==> config.mk <==
export PLATFORM = ihp-sg13g2
export DESIGN_NAME = cam_dta_generator
export DESIGN_NICKNAME = d
export VERILOG_FILES = /design/src/rtl/cam_dta_generator.sv
export SDC_FILE = /design/constraint.sdc
export NUM_CORES = 1
export LEC_CHECK = 0
export BUFFER_PORTS_ARGS = -buffer_cell sg13g2_buf_2
export CAP_MARGIN = 25
export CORE_MARGIN = 20
export CORE_UTILIZATION = 50
export CTS_BUF_LIST = sg13g2_buf_8
export DETAILED_ROUTE_END_ITERATION = 7
export GPL_TIMING_DRIVEN = 0
export PLACE_DENSITY = 0.82
export SYNTH_ARGS = -nofsm -noshare
export SYNTH_HDL_FRONTEND = slang
export SYNTH_SLANG_ARGS = --single-unit
==> constraint.sdc <==
create_clock -name i_pclk -period 3.6 [get_ports i_pclk]
set_input_delay 0.18 -clock i_pclk [delete_from_list [all_inputs] [get_ports i_pclk]]
set_output_delay 0.18 -clock i_pclk [all_outputs]
set_load 0.1 [all_outputs]
==> src/rtl/cam_dta_generator.sv <==
`default_nettype none
// ============================================================================
// Module   : cam_dta_generator
// Purpose  : DVP camera-side byte source: RGB565 pixels sent low byte first
//            with href/vsync framing, fed externally or from test patterns.
// Revision : 1.0  initial release
// ============================================================================
module cam_dta_generator #(
    parameter int H_ACTIVE    = 640,
    parameter int H_BLANK     = 144,
    parameter int V_ACTIVE    = 480,
    parameter int VSYNC_LINES = 3,
    parameter int V_BP        = 17,
    parameter int V_FP        = 10
) (
    input  logic        i_pclk,
    input  logic        reset,
    input  logic        start,
    input  logic [1:0]  mode,
    input  logic [15:0] pix_in,
    input  logic        pix_valid,
    output logic        pix_ready,
    output logic [7:0]  CAM_DTA,
    output logic        href,
    output logic        vsync,
    output logic        busy,
    output logic        frame_done,
    output logic        underflow
);

    localparam int LINE_CYCLES = 2*H_ACTIVE + H_BLANK;
    localparam int ACT_BYTES   = 2*H_ACTIVE;
    localparam int HW          = $clog2(LINE_CYCLES);
    localparam int MAXL_A      = (VSYNC_LINES > V_BP) ? VSYNC_LINES : V_BP;
    localparam int MAXL_B      = (V_ACTIVE > V_FP) ? V_ACTIVE : V_FP;
    localparam int MAXL        = (MAXL_A > MAXL_B) ? MAXL_A : MAXL_B;
    localparam int VW          = $clog2(MAXL + 1);
    localparam int BAR_W       = H_ACTIVE / 8;
    localparam int BW          = (BAR_W > 1) ? $clog2(BAR_W) : 1;

    typedef enum logic [2:0] {
        S_IDLE   = 3'd0,
        S_VSYNC  = 3'd1,
        S_VBP    = 3'd2,
        S_ACTIVE = 3'd3,
        S_VFP    = 3'd4
    } state_t;

    state_t          state_q, state_d;
    logic [HW-1:0]   h_q, h_d;
    logic [VW-1:0]   v_q, v_d;
    logic [1:0]      mode_q, mode_d;
    logic [2:0]      bar_q, bar_d, eff_bar;
    logic [BW-1:0]   bar_cnt_q, bar_cnt_d, eff_cnt;
    logic [7:0]      hi_q;
    logic [7:0]      cam_dta_q;
    logic            href_q, vsync_q, busy_q, frame_done_q, underflow_q;
    logic            line_end, state_end, frame_end, restart;
    logic            active_d, low_d, underflow_d;
    logic [15:0]     pixel;

    function automatic logic [VW-1:0] last_line(input state_t s);
        case (s)
            S_VSYNC:  last_line = VW'(VSYNC_LINES - 1);
            S_VBP:    last_line = VW'(V_BP - 1);
            S_ACTIVE: last_line = VW'(V_ACTIVE - 1);
            S_VFP:    last_line = VW'(V_FP - 1);
            default:  last_line = '0;
        endcase
    endfunction

    function automatic logic [15:0] bar_colour(input logic [2:0] idx);
        case (idx)
            3'd0:    bar_colour = 16'hFFFF;
            3'd1:    bar_colour = 16'hFFE0;
            3'd2:    bar_colour = 16'h07FF;
            3'd3:    bar_colour = 16'h07E0;
            3'd4:    bar_colour = 16'hF81F;
            3'd5:    bar_colour = 16'hF800;
            3'd6:    bar_colour = 16'h001F;
            default: bar_colour = 16'h0000;
        endcase
    endfunction

    // Position of the next cycle; outputs are registered from this position.
    always_comb begin
        state_d   = state_q;
        h_d       = h_q;
        v_d       = v_q;
        restart   = 1'b0;
        line_end  = (h_q == HW'(LINE_CYCLES - 1));
        state_end = line_end && (v_q == last_line(state_q));
        frame_end = state_end &&
                    ((state_q == S_VFP) || ((state_q == S_ACTIVE) && (V_FP == 0)));
        if (state_q == S_IDLE) begin
            restart = start;
        end else if (line_end) begin
            h_d = '0;
            if (state_end) begin
                v_d = '0;
                case (state_q)
                    S_VSYNC: begin
                        if (V_BP > 0) state_d = S_VBP;
                        else          state_d = S_ACTIVE;
                    end
                    S_VBP:   state_d = S_ACTIVE;
                    S_ACTIVE: begin
                        if (V_FP > 0) state_d = S_VFP;
                        else          state_d = S_IDLE;
                    end
                    default: state_d = S_IDLE;
                endcase
                restart = frame_end && start;
            end else begin
                v_d = v_q + VW'(1);
            end
        end else begin
            h_d = h_q + HW'(1);
        end
        if (restart) begin
            h_d = '0;
            v_d = '0;
            if (VSYNC_LINES > 0)  state_d = S_VSYNC;
            else if (V_BP > 0)    state_d = S_VBP;
            else                  state_d = S_ACTIVE;
        end
        mode_d = restart ? mode : mode_q;
    end

    // Frame starts and ends are excluded so pix_ready never depends on start.
    always_comb begin
        active_d  = (state_d == S_ACTIVE) && (h_d < HW'(ACT_BYTES));
        low_d     = active_d && !h_d[0];
        pix_ready = (mode_q == 2'd0) && (state_q != S_IDLE) && !frame_end && low_d;
        eff_bar   = (h_d == '0) ? 3'd0 : bar_q;
        eff_cnt   = (h_d == '0) ? '0 : bar_cnt_q;
        if (eff_cnt == BW'(BAR_W - 1)) begin
            bar_cnt_d = '0;
            bar_d     = eff_bar + 3'd1;
        end else begin
            bar_cnt_d = eff_cnt + BW'(1);
            bar_d     = eff_bar;
        end
        case (mode_d)
            2'd0:    pixel = (pix_ready && pix_valid) ? pix_in : 16'h0000;
            2'd1:    pixel = bar_colour(eff_bar);
            default: pixel = {8'(v_d), 8'(h_d >> 1)};
        endcase
        underflow_d = pix_ready && !pix_valid;
    end

    always_ff @(posedge i_pclk or negedge reset) begin
        if (!reset) begin
            state_q      <= S_IDLE;
            h_q          <= '0;
            v_q          <= '0;
            mode_q       <= 2'd0;
            bar_q        <= 3'd0;
            bar_cnt_q    <= '0;
            hi_q         <= 8'd0;
            cam_dta_q    <= 8'd0;
            href_q       <= 1'b0;
            vsync_q      <= 1'b1;
            busy_q       <= 1'b0;
            frame_done_q <= 1'b0;
            underflow_q  <= 1'b0;
        end else begin
            state_q      <= state_d;
            h_q          <= h_d;
            v_q          <= v_d;
            mode_q       <= mode_d;
            href_q       <= active_d;
            vsync_q      <= (state_d == S_IDLE) || (state_d == S_VSYNC);
            busy_q       <= (state_d != S_IDLE);
            frame_done_q <= frame_end;
            underflow_q  <= underflow_d;
            if (low_d) begin
                cam_dta_q <= pixel[7:0];
                hi_q      <= pixel[15:8];
                bar_q     <= bar_d;
                bar_cnt_q <= bar_cnt_d;
            end else if (active_d) begin
                cam_dta_q <= hi_q;
            end else begin
                cam_dta_q <= 8'd0;
            end
        end
    end

    assign CAM_DTA    = cam_dta_q;
    assign href       = href_q;
    assign vsync      = vsync_q;
    assign busy       = busy_q;
    assign frame_done = frame_done_q;
    assign underflow  = underflow_q;

endmodule
`default_nettype wire

## Word level (Yosys, flattened, before mapping)

Cells that the tools add are included.

- Bits in registers: 56
- Input bits: 22
- Word-level logic and storage cells: 86

- Add/subtract/negate cells: 4
- Muxes and demuxes: 26
- Reduce and logical (&&, ||, !) cells: 24
- Equality and inequality tests: 17
- Order comparisons: 1

Operator list:

| operator | count |
|---|---|
| one-hot mux 16 bit (7 select lines) | 1 |
| two-way mux 9 bit | 4 |
| one-hot mux 9 bit (4 select lines) | 1 |
| two-way mux 11 bit | 3 |
| one-hot mux 16 bit (2 select lines) | 1 |
| two-way mux 3 bit | 6 |
| two-way mux 16 bit | 1 |
| two-way mux 8 bit | 2 |
| equality test 3 x 2 -> 1 bit (second input constant) | 5 |
| two-way mux 7 bit | 2 |
| equality test 3 bit (second input constant) | 4 |
| adder 11 x 1 -> 11 bit (second input constant) | 1 |
| equality test 11 bit (second input constant) | 1 |
| logical NOT 11 bit | 1 |
| < comparator 11 bit (second input constant) | 1 |
| logical AND 1 bit | 10 |
| adder 9 x 1 -> 9 bit (second input constant) | 1 |
| equality test 3 x 1 -> 1 bit (second input constant) | 3 |
| equality test 9 bit | 1 |
| logical NOT 3 bit | 3 |
| one-hot mux 3 bit (3 select lines) | 1 |
| adder 7 x 1 -> 7 bit (second input constant) | 1 |
| equality test 7 bit (second input constant) | 1 |
| nonzero test 3 bit | 2 |
| 10 further kinds | 15 |

## Depth between registers and ports, before layout

Gate-level depths: netlist of the first run.

- Depth after elaboration: 18
- Mapped depth: 12
- Mapped depth without buffers: 8

## Least setup slack after synthesis of the first run

No wires, ideal clock.

- Path kind: reg-to-reg
- Start: reg h_q[8]
- End: reg underflow_q (netlist: underflow)
- Data required time: 3472 ps
- Cell stages (with the launch flop): 10
- Library setup time: 128 ps
- Path slack: 720 ps
- Arrival: 2752 ps
- Clock period less this slack: 2880 ps
- Buffers on the path: 1
- Path through: dfrbpq_1 nand2_1 nor4_2 nand2_1 or4_1 buf_2 mux2_1 nand2_2 nor4_1 and2_1

- Word-level cells in the longest chain between the ends: 13
- Elaborated cells on any way between the ends: 24
- Those cells by class: 1 x add/sub; 1 x order compare; 2 x eq/ne; 10 x mux; 10 x reduce/logical

RTL lines:

| item | line | RTL |
|---|---|---|
| start, declared | 50 | `logic [HW-1:0] h_q, h_d;` |
| start signal, assigned | 155 | `h_q <= '0;` |
| start signal, assigned | 169 | `h_q <= h_d;` |
| branches (longest 11 deep; another with adder 11 x 1 -> 11 bit) | n/a |  |
| logical AND 1 bit * | 134 | `pix_ready = (mode_q == 2'd0) && (state_q != S_IDLE) && !frame_end && low_d;` |
| net pix_ready | 22 | `output logic pix_ready,` |
| logical AND 1 bit * | 149 | `underflow_d = pix_ready && !pix_valid;` |
| net underflow_d | 59 | `logic active_d, low_d, underflow_d;` |
| end signal, assigned | 176 | `underflow_q <= underflow_d;` |
| end, declared | 57 | `logic href_q, vsync_q, busy_q, frame_done_q, underflow_q;` |

Mark *: on every way through the listed nets, which the timed path passes.
A chain may end at the register's enable or synchronous reset.

## Final worst setup path of the first run

- Start: reg state_q[0]
- End: reg bar_q[2]

- Word-level cells in the longest chain between the ends: 14
- Elaborated cells on any way between the ends: 31
- Those cells by class: 1 x add/sub; 1 x order compare; 7 x eq/ne; 14 x mux; 8 x reduce/logical

RTL lines:

| item | line | RTL |
|---|---|---|
| start, declared | 49 | `state_t state_q, state_d;` |
| start signal, assigned | 168 | `state_q <= state_d;` |
| equality test 3 bit (tied with other cells) | 63, 94 |  |
| one-hot mux 9 bit (4 select lines) | 63 | `case (s)` |
| equality test 9 bit | 92 | `state_end = line_end && (v_q == last_line(state_q));` |
| logical AND 1 bit | 92 |  |
| logical AND 1 bit | 93 | `frame_end = state_end &&` |
| logical AND 1 bit | 113 | `restart = frame_end && start;` |
| two-way mux 1 bit | 99 | `if (state_end) begin` |
| two-way mux 1 bit | 97 | `end else if (line_end) begin` |
| two-way mux 1 bit | 95 | `if (state_q == S_IDLE) begin` |
| two-way mux 11 bit | 120 | `if (restart) begin` |
| logical NOT 11 bit | 135, 136 |  |
| two-way mux 3 bit or two-way mux 7 bit (tied branches) | 135, 136 |  |
| adder 3 x 1 -> 3 bit or equality test 7 bit (tied branches) | 139, 137 |  |
| two-way mux 3 bit | 137 | `if (eff_cnt == BW'(BAR_W - 1)) begin` |
| end signal, assigned | 180 | `bar_q <= bar_d;` |
| end, declared | 53 | `logic [2:0] bar_q, bar_d, eff_bar;` |

Several ways; a longest one is shown, not always the timed one.

==> results.sh, run 1 <==
export IMPL_dr_pass1_iters=4
export IMPL_yosys_warnings=1
export IMPL_first_global_vias=2981
export IMPL_crit_path_start_kind="register"
export IMPL_cpPeakStageDelay_ns=0.25
export IMPL_setup_tns_final_ns=0
export IMPL_post_synth_top_area_cell="sg13g2_dfrbpq_1"
export IMPL_grt_antenna_before_repair=0
export IMPL_timing_critical_path_arrival_ns=2.54
export IMPL_dieWidth_um=149.6
export IMPL_globalRoute_totalOverflow=0
export IMPL_post_cts_resize_count=0
export IMPL_route_detailed_vias_per_inst=6.895
export IMPL_floorplan_initialDensity_pct=52.06
export IMPL_timing_critical_path_slowest_stage_cell="sg13g2_nor3_1"
export IMPL_layout_worst_path_cycle_share_pct=69.01
export IMPL_detailed_place_hpwl_um=9428
export IMPL_power_density_nw_per_um2=174.4
export IMPL_run_status="finished clean"
export IMPL_clk_insertion_delay_late_ns=0.18
export IMPL_detail_route_drc_violations=0
export IMPL_netlist_instances=381
export IMPL_tapCellCount=0
export IMPL_fanout_violations=0
export IMPL_synth_seq_cells=56
export IMPL_postCtsHoldBufs=0
export IMPL_postLayoutCoreUtil_pct=57.98
export IMPL_combined_global_route_utilization_of_all_metal_layers_pct=7.501
export IMPL_grt_start_max_net_pins=9
export IMPL_cap_viol_max_count=0
export IMPL_grt_first_pass_wirelength_um=18860
export IMPL_drt_first_iter_violations=210
export IMPL_slew_viol_final=0
export IMPL_path_class="register to register"
export IMPL_htreeDepth=3
export IMPL_leakagePower_nw=335.1
export IMPL_worstSetupEndpointType="register"
export IMPL_cts_sinks=56
export IMPL_slew_limit_headroom_pct=77.08
export IMPL_clk_pin_slew_worst_paths_ns=0.03
export IMPL_cts_buffers=9
export IMPL_vias=3075
export IMPL_netlist_top_cells_area="sg13g2_dfrbpq_1 46%, sg13g2_o21ai_1 4.8%, sg13g2_nand2_1 3.7%"
export IMPL_post_route_cells_drive_above_1_share_pct=15.92
export IMPL_netlist_cell_type_count=35
export IMPL_yosysSeqAreaShare_pct=45.70
export IMPL_hold_wc_path_type="primary input to register"
export IMPL_cp_max_fo=8
export IMPL_floorplan_io_pins=36
export IMPL_critical_path_top_cell_by_count="sg13g2_buf_1"
export IMPL_setup_repair_after_global_routing_missed_its_margin="no"
export IMPL_row_count=28
export IMPL_placed_cells=437
export IMPL_synth_nets=403
export IMPL_syn_area_um2=6004
export IMPL_period_minus_slack_ns=2.484
export IMPL_nets=470
export IMPL_final_setup_viols=0
export IMPL_areaGrowthSynthToFinish_pct=11.36
export IMPL_worst_slew_pin_transition_ns=0.5746
export IMPL_ys_dominant_reg_cell="sg13g2_dfrbpq_1"
export IMPL_path_cells="buf_2, buf_1, nor3_2, buf_2, buf_1, nor3_1, nand4_1, nand2_1, a21oi_1, nor2_2, buf_8, buf_1, o21ai_1, a21o_1"
export IMPL_finalHoldViolations=0
export IMPL_globalplace_congestion=0.5139
export IMPL_filler_cell_count=631
export IMPL_routed_wl_um=11900
export IMPL_antenna_cells_inserted=0
export IMPL_die_area_um2=22370
export IMPL_post_synth_top_area_fraction_pct=45.70
export IMPL_number_of_setup_buffers_added_after_cts=0
export IMPL_worst_voltage_drop_across_the_vdd_grid_mv=1.881
export IMPL_placeableCoreArea_um2=11530
export IMPL_max_freq_mhz=402.5
export IMPL_port_buffer_count=35
export IMPL_required_arrival_time_at_the_worst_endpoint_ns=3.66
export IMPL_fin_skew_ns=0.005064
export IMPL_cts_root_to_sink_buffers=2
export IMPL_clk_root_buffer_cell="sg13g2_buf_8"
export IMPL_layoutNonFillerInstCount=446
export IMPL_number_of_nets_still_failing_antenna_checks_after_routing=0
export IMPL_tritoncts_clock_tree="built"
export IMPL_wire_per_inst_um=26.67
export IMPL_syn_area_per_cell_um2=15.76
export IMPL_y_dimension_of_the_die_um=149.6
critical path: cells and delay by family, from the launching register on:
kind                   cells  cell delay, ns
AO/OA/AOI/OAI              3            0.44
buffers and inverters      6            0.84
flip-flops                 1            0.23
AND/OR/NAND/NOR            5            0.83
registers in the layout (all words and copies together) (netlist names), 2 cells and up:
name	count
CAM_DTA	8
bar_cnt_q	7
bar_q	3
h_q	11
hi_q	8
mode_q	2
state_q	3
v_q	9
cells in the mapped netlist (4+ instances only):
library cell     count
sg13g2_dfrbpq_1     56
sg13g2_o21ai_1      32
sg13g2_nand2_1      31
sg13g2_nor2_1       31
sg13g2_inv_1        30
sg13g2_nand3_1      21
sg13g2_and2_1       18
sg13g2_xnor2_1      15
sg13g2_a22oi_1      14
sg13g2_nor3_1       14
sg13g2_a21o_1       11
sg13g2_a21oi_1      10
sg13g2_nor4_1       10
sg13g2_a221oi_1      8
sg13g2_buf_2         8
sg13g2_or2_1         8
sg13g2_mux2_1        7
sg13g2_nand4_1       7
sg13g2_nor4_2        7
sg13g2_nand2b_1      6
sg13g2_or4_1         6
sg13g2_xor2_1        5
sg13g2_nor2b_1       4
power by group:
group	total, mW	switching [mW]	internal [mW]
combinational	0.0251	0.0151	0.00998
clock	0.327	0.143	0.184
sequential	0.814	0	0.814
total	1.17	0.158	1.01
layout make-up:
cell class / instances / area (um^2) / share of cell area, %
inverters: 30 / 163.3 / 2.442
flip-flops and latches: 56 / 2743 / 41.03
clock buffers: 9 / 212.3 / 3.175
plain buffers: 14 / 163.3 / 2.442
repair buffers: 56 / 469.9 / 7.029
multi-input cells: 281 / 2934 / 43.88
final timing paths:
check | startpoint | to | slack, ns | depth (start not counted)
setup reg to reg | state_q[0] | bar_q[2] | 1.12 | 14
max in group asynchronous | reset | mode_q[1] | 2.55 | 5
setup / recovery | state_q[0] | bar_q[2] | 1.12 | 14
hold reg to reg | hi_q[7] | hi_q[7] | 0.31 | 2
hold / removal | mode[0] | mode_q[0] | 0.21 | 2
min in group asynchronous | reset | bar_cnt_q[6] | 0.42 | 3
kinds of logic (layout without fill, tap and decap cells):
kind of cell	after synthesis	after routing	synth area share [%]
buf+inv	44	109	5.440
simple gates	178	178	28.44
xor+xnor	20	20	4.836
mux	8	8	2.448
flops	56	56	45.70
compound gates	75	75	13.14
cell usage in the layout, fill, tap and decap left out, drive strengths merged, types with 4 or more instances in the layout:
cell type	count
nor4	17
o21ai	32
dfrbpq	56
buf	79
a221oi	8
nor2	33
inv	30
mux2	8
or2	8
nand4	7
nor2b	4
nand2b	7
and2	18
xnor2	15
nand2	34
a21o	11
a22oi	14
nand3	21
or4	6
xor2	5
nor3	15
a21oi	10
per-stage QoR:
stage | hold slack [ns] | total power, mW | cell area (um^2) | worst slack (ns)
after floorplan | 0.2732 | 0.8267 | 6004 | 0.7197
after global placement | 0.2880 | 0.8439 | 6321 | 1.529
after detailed placement | 0.2939 | 0.8466 | 6474 | 1.162
after CTS | 0.1950 | 1.172 | 6686 | 1.122
after global routing | 0.1939 | 1.196 | 6686 | 0.9240
final | 0.2076 | 1.166 | 6686 | 1.116
per-layer routing:
metal   wire [um]  GRT usage (%)  vias up
Metal2       6164          19.74     1406
Metal3       5030          11.27      153
Metal1          -              -     1516
Metal4        701        0.02098        0
Metal5          0              0        -
Note: power is estimated with default switching activity, not from simulation.
==> run 2, diff against run 1 <==
--- a/config.mk
+++ b/config.mk
@@ -5,6 +5,7 @@
 export SDC_FILE = /design/constraint.sdc
 export NUM_CORES = 1
 export LEC_CHECK = 0
+export ABC_AREA = 1
 export BUFFER_PORTS_ARGS = -buffer_cell sg13g2_buf_2
 export CAP_MARGIN = 25
 export CORE_MARGIN = 20
@@ -12,7 +13,7 @@
 export CTS_BUF_LIST = sg13g2_buf_8
 export DETAILED_ROUTE_END_ITERATION = 7
 export GPL_TIMING_DRIVEN = 0
-export PLACE_DENSITY = 0.82
+export PLACE_DENSITY = 0.85
 export SYNTH_ARGS = -nofsm -noshare
 export SYNTH_HDL_FRONTEND = slang
 export SYNTH_SLANG_ARGS = --single-unit
==> constraint.sdc (replaced) <==
create_clock -name i_pclk -period 2.02 [get_ports i_pclk]
set_input_delay 0.101 -clock i_pclk [delete_from_list [all_inputs] [get_ports i_pclk]]
set_output_delay 0.101 -clock i_pclk [all_outputs]
set_load 0.1 [all_outputs]
==> run 2 against run 1 <==
Against the previous run:
- the flow now finishes with violations (setup timing)
- highest routed layer is now Metal5
- synthesized cell count is 4.7% lower
- clock power is 74% higher
- cell count is 5.8% higher
- hold slack worse by 0.15 ns
- power is 74% higher
- setup slack worse by 1.3 ns
- critical endpoint is now hi_q[1]
- flip-flop and latch count stayed put
- sequential share of layout area is 0.69 points lower
- global-route usage is 0.27 points lower
- maximum frequency is 13% higher
- count of clock-buffer cells in the layout stayed put
- sequential power is 76% higher
==> results.sh, run 2 <==
export IMPL_run_status="complete, but fails checks"
export IMPL_failing_checks="setup timing"
export IMPL_slack_of_the_critical_path_ns=-0.1864
export IMPL_power_clock_fraction_pct=28.1
export IMPL_filler_cell_count=466
export IMPL_clk_insertion_delay_late_ns=0.17
export IMPL_first_global_vias=2648
export IMPL_dieWidth_um=143.5
export IMPL_clk_root_buffer_cell="sg13g2_buf_8"
export IMPL_max_freq_mhz=453.2
export IMPL_post_synth_top_area_fraction_pct=51.22
export IMPL_tritoncts_clock_tree="built"
export IMPL_yosysSeqAreaShare_pct=51.22
export IMPL_reg2reg_setup_slack_ns=-0.19
export IMPL_registers_top_by_ff_count="h_q"
export IMPL_leakagePower_nw=259.6
export IMPL_cell_internal_pwr_mw=1.769
export IMPL_path_class="register to register"
export IMPL_antenna_cells_inserted=0
export IMPL_y_dimension_of_the_die_um=143.5
export IMPL_slew_viol_final=0
export IMPL_power_density_nw_per_um2=298.0
export IMPL_hold_wc_path_type="primary input to register"
export IMPL_period_minus_slack_ns=2.206
export IMPL_required_arrival_time_at_the_worst_endpoint_ns=2.06
export IMPL_cts_buffers=9
export IMPL_switchingPower_uw=263.1
export IMPL_layout_worst_path_cycle_share_pct=109.2
export IMPL_clk_pin_slew_worst_paths_ns=0.03
export IMPL_die_area_um2=20590
export IMPL_grt_first_pass_wirelength_um=16620
export IMPL_routed_wl_um=11270
export IMPL_synth_seq_cells=56
export IMPL_detailed_place_hpwl_um=8033
export IMPL_worstSetupEndpointType="register"
export IMPL_fanout_violations=0
export IMPL_combined_global_route_utilization_of_all_metal_layers_pct=7.232
export IMPL_cap_viol_max_count=0
export IMPL_fin_skew_ns=0.002461
export IMPL_floorplan_io_pins=36
export IMPL_cp_max_fo=8
export IMPL_cts_sinks=56
export IMPL_tapCellCount=0
export IMPL_port_buffer_count=35
export IMPL_most_common_cell_after_layout_fill_and_taps_aside="sg13g2_buf_1"
export IMPL_most_frequently_used_cell_type_in_the_post_synthesis_netlist="sg13g2_dfrbpq_1"
export IMPL_nets=496
export IMPL_layout_common_cells="53 x sg13g2_buf_1, 52 x sg13g2_dfrbpq_1, 45 x sg13g2_inv_1"
export IMPL_grt_antenna_before_repair=0
export IMPL_finalHoldViolations=0
export IMPL_timing_critical_path_arrival_ns=2.25
export IMPL_post_synth_top_area_cell="sg13g2_dfrbpq_1"
export IMPL_globalRoute_totalOverflow=0
export IMPL_detail_route_drc_violations=0
export IMPL_dr_pass1_iters=4
export IMPL_final_setup_viols=25
export IMPL_fin_area_um2=6819
export IMPL_syn_area_per_cell_um2=14.76
export IMPL_seqPwrFrac_pct=70.3
export IMPL_post_route_cells_drive_above_1_share_pct=28.60
export IMPL_reg_largest_list="h_q x11, v_q x9"
export IMPL_postCtsHoldBufs=0
export IMPL_largest_register_ffs=11
export IMPL_vias=2822
export IMPL_htreeDepth=3
export IMPL_row_count=26
export IMPL_design_power_total_mw=2.032
export IMPL_placeableCoreArea_um2=10140
export IMPL_netlist_top_cells_area="sg13g2_dfrbpq_1 51%, sg13g2_nand2_1 7.5%, sg13g2_nor2_1 6.4%"
export IMPL_worst_voltage_drop_across_the_vdd_grid_mv=3.726
export IMPL_switching_share_of_total_power_pct=12.95
export IMPL_whs_ns=0.05999
export IMPL_netlist_cell_type_count=27
export IMPL_syn_area_um2=5356
export IMPL_yosys_warnings=1
export IMPL_synth_nets=385
export IMPL_floorplan_initialDensity_pct=52.81
export IMPL_route_detailed_vias_per_inst=5.979
export IMPL_worst_slew_pin_transition_ns=0.2406
export IMPL_drt_first_iter_violations=266
export IMPL_globalplace_congestion=0.5311
export IMPL_detailed_place_area_um2=5808
export IMPL_ys_dominant_reg_cell="sg13g2_dfrbpq_1"
export IMPL_areaGrowthSynthToFinish_pct=27.30
export IMPL_setup_repair_after_global_routing_missed_its_margin="yes"
export IMPL_ranking_of_synthesized_cells_by_instance_count="56 x sg13g2_dfrbpq_1, 55 x sg13g2_nand2_1, 52 x sg13g2_inv_1"
export IMPL_crit_path_start_kind="register"
export IMPL_comb_power_share_pct=1.7
export IMPL_wire_per_inst_um=23.88
export IMPL_number_of_nets_still_failing_antenna_checks_after_routing=0
export IMPL_grt_start_max_net_pins=9
export IMPL_slew_limit_headroom_pct=90.40
export IMPL_cts_root_to_sink_buffers=2
export IMPL_netlist_instances=363
==> run 2: worst paths after layout <==
path | startpoint | endpoint | cells past startpoint
hold / removal | pix_valid | underflow | 2
min in group asynchronous | reset | v_q[7] | 3
setup reg to reg | state_q[2] | hi_q[1] | 23
max in group asynchronous | reset | underflow | 4
setup / recovery | state_q[2] | hi_q[1] | 23
hold reg to reg | hi_q[5] | hi_q[5] | 2
==> run 2: per-layer routing <==
layer / part of all wire [%] / wire (um) / GRT usage, %
Metal2: 54 / 6060 / 19.17
Metal3: 40 / 4513 / 10.73
Metal4: 6.0 / 672 / 0.04598
Metal5: 0.23 / 26 / 0
==> run 2: kinds of logic after synthesis <==
family                 Yosys count  synth area share [%]
flip-flops                      56                 51.22
AO/OA/AOI/OAI                   66                 12.74
XOR/XNOR                         9                 2.439
AND/OR/NAND/NOR                169                 25.95
buffers and inverters           63                 7.656
==> run 2: power groups by stage <==
stage | registers [mW] | clock network (mW) | logic [mW]
floorplan | 1.44 | 0 | 0.0000333
global placement | 1.44 | 0 | 0.0275
detailed placement | 1.44 | 0 | 0.0336
CTS | 1.43 | 0.584 | 0.0339
global route | 1.43 | 0.623 | 0.0373
finish | 1.43 | 0.570 | 0.0340
==> run 2: area by class of cell <==
type	instances	area [um^2]	area share, %
Multi-Input combinational cell	244	2391	35.07
Inverter	56	346.6	5.082
Timing Repair Buffer	100	983.4	14.42
Buffer	7	134.3	1.969
Sequential cell	56	2751	40.34
Clock buffer	9	212.3	3.113
==> run 2: through the flow <==
stage	setup TNS (ns)	instances	worst slack (ns)	util (%)
finish	-2.469	472	-0.1864	67.23
global route	-5.715	472	-0.3126	67.23
CTS	-0.3897	450	-0.06326	63.08
detailed placement	-13.48	415	-0.7314	57.26
global placement	-6.310	398	-0.3623	56.05
floorplan	-0.04324	363	-0.04324	-
==> run 2: what timing repair did <==
| action | in CTS | in global routing |
|---|---|---|
| pin swaps | 15 | 21 |
| gates resized for setup | 45 | 50 |
| setup buffers | 26 | 25 |
| setup endpoints to repair | 29 | 26 |
==> run 2: worst max-delay path: stages, from the launching register on <==
cell	delay, ns
sg13g2_dfrbpq_2	0.19
sg13g2_inv_4	0.04
sg13g2_nand3_1	0.14
sg13g2_nand2_1	0.08
sg13g2_nand2_2	0.06
sg13g2_nor2_2	0.07
sg13g2_nand4_1	0.19
sg13g2_buf_2	0.16
sg13g2_inv_2	0.05
sg13g2_nor2_2	0.04
sg13g2_a21oi_2	0.08
sg13g2_inv_2	0.05
sg13g2_nor3_2	0.09
sg13g2_nand2_2	0.09
sg13g2_nor2_2	0.09
sg13g2_nand2_2	0.11
sg13g2_inv_8	0.03
sg13g2_nand2_2	0.07
sg13g2_inv_4	0.05
sg13g2_buf_8	0.07
sg13g2_buf_16	0.07
sg13g2_buf_1	0.08
sg13g2_a221oi_1	0.08
sg13g2_a21oi_1	0.09
